--- src/rtl/xadc_drp_scheduler.sv ---
// XADC DRP read scheduler: reads the X then Y joystick aux channels once per
// sample round and holds the 12-bit results for downstream consumers.
//
// Ports:
//   clk          in   1   system clock
//   reset        in   1   asynchronous reset, active-low
//   clr_err      in   1   sync pulse, clears timeout_err and overrun_err
//   drp_do       in   16  DRP read data, result in [15:4]
//   drp_drdy     in   1   DRP data-ready strobe
//   drp_den      out  1   DRP enable, one-cycle pulse per read
//   drp_daddr    out  7   DRP address, held from den until drdy/timeout
//   drp_dwe      out  1   DRP write enable, tied low
//   adc_x_out    out  12  last good X sample
//   adc_y_out    out  12  last good Y sample
//   sample_valid out  1   one-cycle pulse when a round completes
//   busy         out  1   round in progress
//   timeout_err  out  1   sticky: a read saw no drdy in time
//   overrun_err  out  1   sticky: a sample tick arrived while busy
module xadc_drp_scheduler #(
    parameter logic [6:0] ADDR_X     = 7'h16,
    parameter logic [6:0] ADDR_Y     = 7'h1E,
    parameter int         SAMPLE_DIV = 100000,
    parameter int         TIMEOUT    = 63
) (
    input  logic        clk,
    input  logic        reset,
    input  logic        clr_err,
    input  logic [15:0] drp_do,
    input  logic        drp_drdy,
    output logic        drp_den,
    output logic [6:0]  drp_daddr,
    output logic        drp_dwe,
    output logic [11:0] adc_x_out,
    output logic [11:0] adc_y_out,
    output logic        sample_valid,
    output logic        busy,
    output logic        timeout_err,
    output logic        overrun_err
);

    localparam int DW = (SAMPLE_DIV > 1) ? $clog2(SAMPLE_DIV) : 1;

    typedef enum logic [2:0] {
        S_IDLE,
        S_REQ_X,
        S_WAIT_X,
        S_REQ_Y,
        S_WAIT_Y,
        S_DONE
    } state_t;

    state_t          r_state;
    state_t          w_next;
    logic [DW-1:0]   r_div;
    logic [7:0]      r_wcnt;
    logic            w_tick;
    logic            w_wcnt_hit;
    logic            w_cap_x;
    logic            w_cap_y;
    logic            w_timeout;
    logic            w_overrun;
    logic            w_unused_lsb;

    // Low nibble of the DRP word carries no sample bits.
    assign w_unused_lsb = ^drp_do[3:0];

    assign w_tick     = (r_div == DW'(SAMPLE_DIV - 1));
    assign w_wcnt_hit = (r_wcnt == 8'(TIMEOUT - 1));
    assign busy       = (r_state != S_IDLE);
    assign w_overrun  = w_tick && busy;
    assign drp_dwe    = 1'b0;

    always_ff @(posedge clk or negedge reset) begin
        if (!reset) begin
            r_div <= '0;
        end else if (w_tick) begin
            r_div <= '0;
        end else begin
            r_div <= r_div + DW'(1);
        end
    end

    always_ff @(posedge clk or negedge reset) begin
        if (!reset) begin
            r_state <= S_IDLE;
        end else begin
            r_state <= w_next;
        end
    end

    always_comb begin
        w_next       = r_state;
        drp_den      = 1'b0;
        drp_daddr    = 7'h00;
        sample_valid = 1'b0;
        w_cap_x      = 1'b0;
        w_cap_y      = 1'b0;
        w_timeout    = 1'b0;
        unique case (r_state)
            S_IDLE: begin
                if (w_tick) w_next = S_REQ_X;
            end
            S_REQ_X: begin
                drp_den   = 1'b1;
                drp_daddr = ADDR_X;
                w_next    = S_WAIT_X;
            end
            S_WAIT_X: begin
                drp_daddr = ADDR_X;
                // A reply on the last allowed cycle still counts.
                if (drp_drdy) begin
                    w_cap_x = 1'b1;
                    w_next  = S_REQ_Y;
                end else if (w_wcnt_hit) begin
                    w_timeout = 1'b1;
                    w_next    = S_REQ_Y;
                end
            end
            S_REQ_Y: begin
                drp_den   = 1'b1;
                drp_daddr = ADDR_Y;
                w_next    = S_WAIT_Y;
            end
            S_WAIT_Y: begin
                drp_daddr = ADDR_Y;
                if (drp_drdy) begin
                    w_cap_y = 1'b1;
                    w_next  = S_DONE;
                end else if (w_wcnt_hit) begin
                    w_timeout = 1'b1;
                    w_next    = S_DONE;
                end
            end
            S_DONE: begin
                sample_valid = 1'b1;
                w_next       = S_IDLE;
            end
            default: w_next = S_IDLE;
        endcase
    end

    always_ff @(posedge clk or negedge reset) begin
        if (!reset) begin
            r_wcnt <= '0;
        end else if (r_state == S_REQ_X || r_state == S_REQ_Y) begin
            r_wcnt <= '0;
        end else if (r_state == S_WAIT_X || r_state == S_WAIT_Y) begin
            r_wcnt <= r_wcnt + 8'd1;
        end
    end

    always_ff @(posedge clk or negedge reset) begin
        if (!reset) begin
            adc_x_out <= '0;
            adc_y_out <= '0;
        end else begin
            if (w_cap_x) adc_x_out <= drp_do[15:4];
            if (w_cap_y) adc_y_out <= drp_do[15:4];
        end
    end

    // A new error in the same cycle as clr_err takes priority.
    always_ff @(posedge clk or negedge reset) begin
        if (!reset) begin
            timeout_err <= 1'b0;
            overrun_err <= 1'b0;
        end else begin
            if (w_timeout)    timeout_err <= 1'b1;
            else if (clr_err) timeout_err <= 1'b0;
            if (w_overrun)    overrun_err <= 1'b1;
            else if (clr_err) overrun_err <= 1'b0;
        end
    end

endmodule

--- config.mk ---
export PLATFORM = ihp-sg13g2
export DESIGN_NAME = xadc_drp_scheduler
export DESIGN_NICKNAME = d
export VERILOG_FILES = /design/src/rtl/xadc_drp_scheduler.sv
export SDC_FILE = /design/constraint.sdc
export NUM_CORES = 1
export LEC_CHECK = 0
export ABC_CLOCK_PERIOD_IN_PS = 1100
export BUFFER_PORTS_ARGS = -buffer_cell sg13g2_buf_4
export CAP_MARGIN = 10
export CORE_MARGIN = 18
export CORE_UTILIZATION = 49
export DETAILED_ROUTE_END_ITERATION = 16
export PLACE_DENSITY = 0.84
export RECOVER_POWER = 100
export SLEW_MARGIN = 25
export SYNTH_ARGS = -nofsm -noshare
export SYNTH_HDL_FRONTEND = slang
export SYNTH_SLANG_ARGS = --single-unit
--- constraint.sdc ---
create_clock -name clk -period 1.1 [get_ports clk]
set_clock_uncertainty 0.1 [all_clocks]
set_input_delay 0.165 -clock clk [delete_from_list [all_inputs] [get_ports clk]]
set_output_delay 0.165 -clock clk [all_outputs]
set_load 0.005 [all_outputs]
# == Word level (Yosys, flattened, before mapping) ==
# Index checks and enable logic that the tools add are counted.
# Widths: inputs -> output; s select.
# word_totals
ff_bits,54
inputBits,20
word_cells,53
# classes
n_mux,21
eq_ne,10
n_reduce_logical,13
n_addsub,2
# ops
cell,n
$add 17x1->17 const B,1
$eq 17x17->1 const B,1
$mux 17,1
$mux 8,2
$mux 3,5
$pmux 3 s5,1
$mux 1,11
$pmux 5 s2,1
$add 8x1->8 const B,1
$eq 8x6->1 const B,1
$reduce_or 2->1,4
$eq 3x2->1 const B,2
$eq 3x3->1 const B,2
$ne 3x3->1 const B,2
$reduce_bool 2->1,3
$eq 3x1->1 const B,1
$logic_not 3->1,1
$reduce_and 3->1,1
$reduce_bool 3->1,1
$logic_or 1x1->1,2
$ne 2x2->1 const B,1
$logic_and 1x1->1,1

# == Longest topological paths before layout ==
# Gate-level depths: netlist of run 1.
# logic_depth
depth_word,5
depth_mapped,5
mapped_depth_nobuf,4

# == Worst setup path before layout of run 1 ==
# Ideal clock, no wire load.
# synth_path
path_type,reg-to-reg
start,register r_div[0]
end,register r_div[16]
path_stages_with_launch,5
setup_time_ns,0.129
setup_slack_ns,-0.084
arrival_time_ns,0.955
cell_sequence,dfrbpq_1 -> nand4_1 -> nor4_2 -> mux2_1 -> nor3_1
# synth_between
elab_chain_len,2
elab_cells_between_ends,3
cone_classes,add/sub: 1; eq/ne: 1; mux: 1
# synth_rtl
item,line,text
"start, declared",54,logic [DW-1:0] r_div;
"start signal, assigned",79,r_div <= r_div + DW'(1);
$add 17x1->17 / $eq 17x17->1 (equally long branches),"79, 67",
$mux 17 *,76,end else if (w_tick) begin
# Mark *: on every way between the ends. The rest lies on a longest branch, timed or not.
# A chain may end at the register's enable or synchronous reset.

# == Worst setup path after layout of run 1 ==
# layout_path
start,register r_state[2]
end,output port drp_den
# layout_between
elab_chain_len,3
elab_cells_between_ends,4
cone_classes,eq/ne: 2; mux: 1; reduce/logical: 1
# layout_rtl
item,line,text
"start, declared",52,state_t r_state;
"start signal, assigned",87,r_state <= w_next;
$eq 3x1->1 / $eq 3x2->1 (equally long branches),99,unique case (r_state)
$reduce_or 2->1 (no line) *,--,
$mux 1 *,99,
"end, declared",30,"output logic drp_den,"
# Marked as above.

==> flow_summary.toml, run 1 <==
[run_status]
status = "finished, violations left"
violations = "negative setup slack"

[worst_setup_path]
cp.arrival_ns = 0.90
cp-end-kind = "output port"
required_ns = 0.83
cp_max_fo = 4
r2r_cells = 5
critPathLaunchType = "register"
critical_path_class = "register to output port"
r2r_slack_ns = -0.01
r2r-end = "r_div[16]"
r2r-start = "r_div[0]"

[timing]
max_slew_margin = 0.8836
period_minus_slack_ns = 1.163
finalSetupViolCount = 12
finalHoldViolations = 0
slew_violations = 0
fmax_mhz = 859.9
layout_setup_ws_ns = -0.06287
layout_worst_path_cycle_share = 1.057
fanout_violations = 0
worst_pin_slew_ns = 0.2918
rsz0062_at_grt = "yes"

[drt]
routed_wl_mm = 8.894
vias_per_cell = 5.605
final_antenna_net_count = 0
wl_per_cell_um = 26.24
vias = 1900
initialDrtViolationCount = 78
dr.pass1.iters = 4
drc = 0

[clocking]
tritoncts = "built"
h-tree-depth = 3
cts-root-buf = "buf_4"
cts_buffers = 9
clk_latency_ns = 0.24
clkSlewWorstSetupHoldPaths_ns = 0.06
clock_path_buffers = 2
numClockSinks = 54

[min_path]
hold_start = "drp_do[15]"
holdPathEnd = "adc_y_out[11]"
hold_depth = 2
hold_class = "input pin to register"

[cells_and_area]
area_growth_pct = 36.21
fin_area_um2 = 5966
antenna_cells = 0
fin_util = 0.6990
nFillCells = 359
drive_gt1_frac = 0.2979
final_nets = 354

[place]
io_buffers = 48
gp_congestion = 0.5418
hpwl_mm = 6.162
post_dp_cell_area_um2 = 5380

[global_routing]
grt.total_usage = 0.06677
grt_pass1_vias = 1912
grt_max_degree = 9
grt_pass1_wl_mm = 12.58
antenna_found_initial = 0
grt-ovfl-total = 0

[power]
cellLeakagePower_nw = 210.7
powerDensity_nw_per_um2 = 1083
ir_drop_v = 0.008841
p_total_mw = 6.459

[logic_synthesis]
yosys.area_share.xor_xnor = 0.07622
avgSynthCellArea_um2 = 20.96
synth.top_cell.area_share = 0.6040
synth.mux.area_fraction = 0.1036
synthSimpleGateAreaFrac = 0.1616
synth_cells = 209
ys_seq_area_frac = 0.6040
ys_types = 27
synth_compound_area_frac = 0.02154
yosys.area.top_type = "dfrbpq_1"
ys_top_cells_by_count = "54 x dfrbpq_1, 25 x mux2_1, 21 x xnor2_1, 20 x nor2_1, 11 x nand2_1"
synthFlopType = "dfrbpq_1"
yosysMostFrequentCell = "dfrbpq_1"
ys_ff_latch = 54
synth_area_leaders = "dfrbpq_1 60%, mux2_1 10%, xnor2_1 7.0%"
synth_comb_area_leader = "simple AND/OR/NAND/NOR gates"
ys_warn_count = 1
syn_area_um2 = 4380

[job]
cap_viol_max_count = 0

[floorplanning]
core_area_um2 = 8535
std_cell_rows = 24
n_tap_cell = 0
die-area_um2 = 17040
die_w_um = 130.5
start_util = 0.5132
pin_count = 57
die_y_um = 130.5
metal layers:
layer / GRT usage / wire length, um / up-vias
Metal5: 0 / 0 / -
Metal4: 0 / 170 / 0
Metal1: - / - / 1009
Metal3: 0.1029 / 3534 / 25
Metal2: 0.1733 / 5189 / 866
kinds of logic after synthesis:
group	count (synthesis)
and+or+nand+nor	76
AOI/OAI and AO/OA	9
DFF	54
buffers and inverters	21
other	1
muxes	25
xor gates and xnor gates	23
critical path, cell delays in order (launching register included):
cell	delay [ns]
dfrbpq_2	0.22
buf_2	0.10
nor2_2	0.09
buf_1	0.09
buf_2	0.08
buf_4	0.08
state kept, by name (all words and copies together), names as in the netlist:
| register | count |
|---|---|
| timeout_err | 1 |
| overrun_err | 1 |
| r_state | 3 |
| adc_x_out | 12 |
| r_wcnt | 8 |
| r_div | 17 |
| adc_y_out | 12 |
metrics by stage:
step	hold WS, ns	std cells	setup TNS, ns	setup slack [ns]
global route	0.001946	339	-1.647	-0.1224
CTS	0.01348	317	-0.3428	-0.07089
finish	0.02244	339	-0.3109	-0.06287
floorplan	0.1561	212	-0.001196	-0.0006794
detailed placement	0.1851	291	-0.08034	-0.03365
global placement	0.1795	291	0	0.02422
report_power, final:
group          internal, mW  switching, mW
clock network         0.358          0.429
logic                  1.24          0.771
registers              3.41          0.251
cell usage in the layout (no fill, tap or decap), drive strengths merged:
cell	instances
and3	1
nor2b	3
nor4	7
mux2	25
o21ai	6
a221oi	1
nor2	20
or2	3
xor2	2
tielo	4
nand4	6
xnor2	21
dfrbpq	54
nand3	7
or4	1
and4	1
a21o	2
nand3b	2
nand2b	3
buf	132
nand2	11
dlygate4sd3	4
inv	12
and2	3
nor3	8
layout make-up:
type / count / area (um2) / share of cell area
Multi-Input combinational cell: 133 / 1682 / 0.2819
Clock inverter: 2 / 10.89 / 0.001825
Inverter: 10 / 54.43 / 0.009124
Clock buffer: 14 / 166.9 / 0.02798
Sequential cell: 54 / 2669 / 0.4474
Tie cell: 4 / 29.03 / 0.004866
Timing Repair Buffer: 122 / 1354 / 0.2269
what timing repair did:
action | in CTS | in global routing
setup buffers | 10 | 19
pin swaps | 8 | 15
gates resized for setup | 18 | 18
endpoints found under the hold margin | 0 | 6
setup endpoints to repair | 16 | 30
hold buffers | 0 | 4
gates cloned | 0 | 0
worst max-delay path by stage:
stage                     from            to  slack (ns)  cells after the start
floorplan             r_div[7]     r_div[16]     -0.0007                      4
global placement      r_div[7]     r_div[16]        0.02                      5
detailed placement    r_div[7]     r_div[16]       -0.03                      5
CTS                 r_state[2]  drp_daddr[4]       -0.07                      4
global route        r_state[1]  drp_daddr[1]       -0.12                      4
finish              r_state[2]       drp_den       -0.06                      5
Power figures use the tool's default switching activity.
==> inputs of run 2 (changes only) <==
- REMOVE_ABC_BUFFERS: default -> 1
==> run 2 against run 1 <==
Against the previous run: the run still ends with negative setup slack unresolved; sequential power fell by 2%; first-iteration DRC count up 19%; fmax up 0.34%; largest cell class unchanged.
==> flow_summary.toml, run 2 (synthesis gave the netlist of run 1 again) <==
[run_status]
status = "finished, violations left"
violations = "negative setup slack"

[timing]
worst_pin_slew_ns = 0.2330
slew_violations = 0
fmax_mhz = 862.8
layout_setup_ws_ns = -0.05895
layout_worst_path_cycle_share = 1.054
max_slew_margin = 0.9071
fanout_violations = 0
finalSetupViolCount = 9
period_minus_slack_ns = 1.159
rsz0062_at_grt = "yes"
finalHoldViolations = 0

[drt]
final_antenna_net_count = 0
routed_wl_mm = 8.085
initialDrtViolationCount = 93
vias_per_cell = 5.622
wl_metal4_um = 160
dr.pass1.iters = 4
drt-metal2-wl_mm = 4.850
vias = 1889
wl_per_cell_um = 24.06
wl_metal3_mm = 3.074
drc = 0

[floorplanning]
die-area_um2 = 17040
pin_count = 57
start_util = 0.5132
die_y_um = 130.5
std_cell_rows = 24
die_w_um = 130.5
n_tap_cell = 0
core_area_um2 = 8535

[power]
powerDensity_nw_per_um2 = 1064
ir_drop_v = 0.006663
p_total_mw = 6.308
cellLeakagePower_nw = 208.7

[cells_and_area]
area_growth_pct = 35.38
multi_input_area_um2 = 1638
largest-register = "r_div"
antenna_cells = 0
fin_area_um2 = 5929
final_common_cell = "buf_1"
drive_gt1_frac = 0.1964
final_nets = 356
largest_reg_flops = 17
layout_common_cells = "55 x buf_1, 46 x dfrbpq_1, 31 x buf_4"
nFillCells = 357
regArea_um2 = 2660
top_regs = "r_div x17, adc_x_out x12, adc_y_out x12"

[global_routing]
grt_max_degree = 9
grt-ovfl-total = 0
antenna_found_initial = 0
grt.total_usage = 0.06542
grt_pass1_vias = 1902
grt_pass1_wl_mm = 12.38

[worst_setup_path]
cp_max_fo = 4
cp-end-kind = "output port"
critPathLaunchType = "register"
cp.arrival_ns = 0.89
critical_path_class = "register to output port"
required_ns = 0.83

[clocking]
cts_buffers = 9
clkSlewWorstSetupHoldPaths_ns = 0.05
h-tree-depth = 3
tritoncts = "built"
numClockSinks = 54
cts-root-buf = "buf_4"
clock_path_buffers = 2
clk_latency_ns = 0.23

[place]
gp_congestion = 0.4948
io_buffers = 48
hpwl_mm = 6.065
post_dp_cell_area_um2 = 5411

[job]
cap_viol_max_count = 0

[min_path]
hold_class = "input pin to register"
[run 2: timing repair]
item                       CTS  global route
pin swaps                    7            15
hold buffers                 0             9
gates resized for setup     12            19
hold endpoints to repair     0            13
setup buffers               18             6
cloned                       0             0
setup endpoints to repair   10            33
[run 2: power by group]
group          switching [mW]  internal [mW]  total [mW]
registers               0.197           3.41        3.60
logic                   0.755           1.25        2.00
clock network           0.395          0.307       0.702
total                    1.35           4.96        6.31
[run 2: layer usage]
| metal | GRT usage | vias up | share of wire |
|---|---|---|---|
| Metal1 | - | 1001 | - |
| Metal2 | 0.1807 | 857 | 0.60 |
| Metal3 | 0.09268 | 31 | 0.38 |
| Metal4 | 0 | 0 | 0.020 |
| Metal5 | 0 | - | 0 |
[run 2: worst max-delay path, stage by stage, from the launching register on]
cell      delay (ns)
dfrbpq_2        0.21
xnor2_1         0.14
nor2_2          0.06
or2_2           0.16
buf_4           0.09
[run 2: layout make-up]
cell class              count  share of cell area
inverters                  10            0.009486
clock buffers               9             0.02203
multi-input cells         133              0.2763
flip-flops and latches     54              0.4486
clock inverters             2            0.001836
tie cells                   4            0.004896
repair buffers            124              0.2368
[run 2: final timing paths]
path | startpoint | endpoint | slack, ns | cells after the start
worst max-delay path | r_state[1] | drp_daddr[2] | -0.06 | 4
worst min-delay path | drp_do[9] | adc_x_out[5] | 0.02 | 2
worst max register to register | r_state[1] | r_wcnt[4] | -0.01 | 5
worst min register to register | timeout_err | timeout_err | 0.20 | 2
max in group asynchronous | reset | adc_x_out[10] | 0.35 | 3
min in group asynchronous | reset | r_div[4] | 0.25 | 2
[run 2: per-stage QoR]
step,setup WS (ns),TNS [ns],instances,hold WS [ns],util
floorplan,-0.3111,-5.756,201,0.1620,-
global placement,0.0006584,0,295,0.1864,0.6339
detailed placement,-0.04137,-0.04137,295,0.1893,0.6339
CTS,-0.05669,-0.3106,324,0.008901,0.6705
global route,-0.1205,-1.228,336,0.001052,0.6947
finish,-0.05895,-0.2681,336,0.02478,0.6947
==> inputs of run 3 (changes only) <==
- RECOVER_POWER: 100 -> default
==> run 3 against run 2 <==
Against the previous run: the flow still finishes with violations (negative setup slack); die area unchanged; first-iteration DRC count down 3.2%; final cell count unchanged; critical endpoint unchanged; largest cell class unchanged.
==> flow_summary.toml, run 3 (synthesis gave the netlist of run 1 again) <==
[run_status]
status = "finished, violations left"
violations = "negative setup slack"

[drt]
vias_per_cell = 5.637
initialDrtViolationCount = 90
wl_per_cell_um = 24.20
dr.pass1.iters = 4
routed_wl_mm = 8.131
drc = 0
final_antenna_net_count = 0
vias = 1894

[floorplanning]
start_util = 0.5132
die-area_um2 = 17040
die_w_um = 130.5
std_cell_rows = 24
core_area_um2 = 8535
die_y_um = 130.5
n_tap_cell = 0
pin_count = 57

[job]
cap_viol_max_count = 0

[clocking]
cts_buffers = 9
numClockSinks = 54
h-tree-depth = 3
clk_latency_ns = 0.23
cts-root-buf = "buf_4"
clock_path_buffers = 2
tritoncts = "built"
clkSlewWorstSetupHoldPaths_ns = 0.05

[worst_setup_path]
r2r-end = "r_wcnt[4]"
cp_max_fo = 4
cp-end-kind = "output port"
critical_path_class = "register to output port"
r2r_slack_ns = -0.01
required_ns = 0.83
cp.arrival_ns = 0.90
critPathLaunchType = "register"
r2r-start = "r_state[1]"
r2r_cells = 5

[timing]
worst_pin_slew_ns = 0.2294
finalHoldViolations = 0
slew_violations = 0
layout_setup_ws_ns = -0.06266
fin_tns_setup_ns = -0.2793
max_slew_margin = 0.9085
period_minus_slack_ns = 1.163
fmax_mhz = 860.1
rsz0062_at_grt = "yes"
fanout_violations = 0
layout_worst_path_cycle_share = 1.057
finalSetupViolCount = 8

[cells_and_area]
layout_common_cells = "59 x buf_4, 49 x buf_1, 46 x dfrbpq_1"
drive_gt1_frac = 0.2917
antenna_cells = 0
largest_reg_flops = 17
fin_cells = 336
final_common_cell = "buf_4"
largest-register = "r_div"
nFillCells = 353
top_regs = "r_div x17, adc_x_out x12, adc_y_out x12"
final_nets = 356
area_growth_pct = 36.08

[power]
cellLeakagePower_nw = 212.3
ir_drop_v = 0.007264
powerDensity_nw_per_um2 = 1079

[global_routing]
grt_pass1_vias = 1902
antenna_found_initial = 0
grt.total_usage = 0.06542
grt-ovfl-total = 0
grt_pass1_wl_mm = 12.38
grt_max_degree = 9

[place]
hpwl_mm = 6.065
place_inst = 295
io_buffers = 48
gp_congestion = 0.4948

[min_path]
hold_class = "input pin to register"
hold_start = "drp_do[9]"
hold_depth = 2
holdPathEnd = "adc_x_out[5]"
run 3: changes by cell type in the layout (fill, tap and decap cells not counted):
cell           change
buf_1              -6
buf_2              +3
buf_4             +28
dlygate4sd2_1     -25
nand2_1            -1
nand2_2            +1
run 3: how the worst max path moves through the flow:
stage          cells past startpoint  startpoint  slack (ns)           end
2_1_floorplan                      2  r_state[0]       -0.31  adc_x_out[0]
3_3_place_gp                       5    r_div[7]      0.0007     r_div[16]
3_5_place_dp                       5    r_div[7]       -0.04     r_div[16]
4_1_cts                            4  r_state[2]       -0.06  drp_daddr[1]
5_1_grt                            4  r_state[1]       -0.12  drp_daddr[2]
6_report                           4  r_state[1]       -0.06  drp_daddr[2]
run 3: repair_timing:
item,CTS,global route
hold buffers,0,9
endpoints found under the hold margin,0,13
setup endpoints to repair,10,33
setup buffers,18,6
pin swaps,7,15
gates resized for setup,12,19
run 3: critical path, stage by stage (launching register included):
cell	delay [ns]
dfrbpq_2	0.21
xnor2_1	0.14
nor2_2	0.06
or2_2	0.16
buf_4	0.09
run 3: layout make-up:
class	count	area [um2]	share of cell area
timing repair buffer	124	1432	0.2402
sequential	54	2660	0.4463
tie	4	29.03	0.004871
inverter	10	56.25	0.009437
multi-input combinational	133	1642	0.2755
clock buffer	9	130.6	0.02192
clock inverter	2	10.89	0.001826
run 3: per-stage QoR:
stage	area, um2	utilization	power (mW)	hold slack [ns]	worst slack [ns]
floorplan	4318	-	4.321	0.1620	-0.3111
global placement	5411	0.6339	5.378	0.1864	0.0006584
detailed placement	5411	0.6339	5.442	0.1893	-0.04137
CTS	5723	0.6705	6.321	0.008901	-0.05669
global route	5960	0.6983	6.746	0.001052	-0.1205
finish	5960	0.6983	6.432	0.02369	-0.06266
run 3: where the power goes:
part / switching (mW) / internal [mW]
registers: 0.236 / 3.41
logic: 0.755 / 1.33
clock network: 0.398 / 0.307
run 3: per-layer routing:
| layer | vias up | GRT usage | routed length, um | share of wire |
|---|---|---|---|---|
| Metal5 | - | 0 | 0 | 0 |
| Metal3 | 31 | 0.09268 | 3154 | 0.39 |
| Metal1 | 1002 | - | - | - |
| Metal2 | 861 | 0.1807 | 4816 | 0.59 |
| Metal4 | 0 | 0 | 159 | 0.020 |
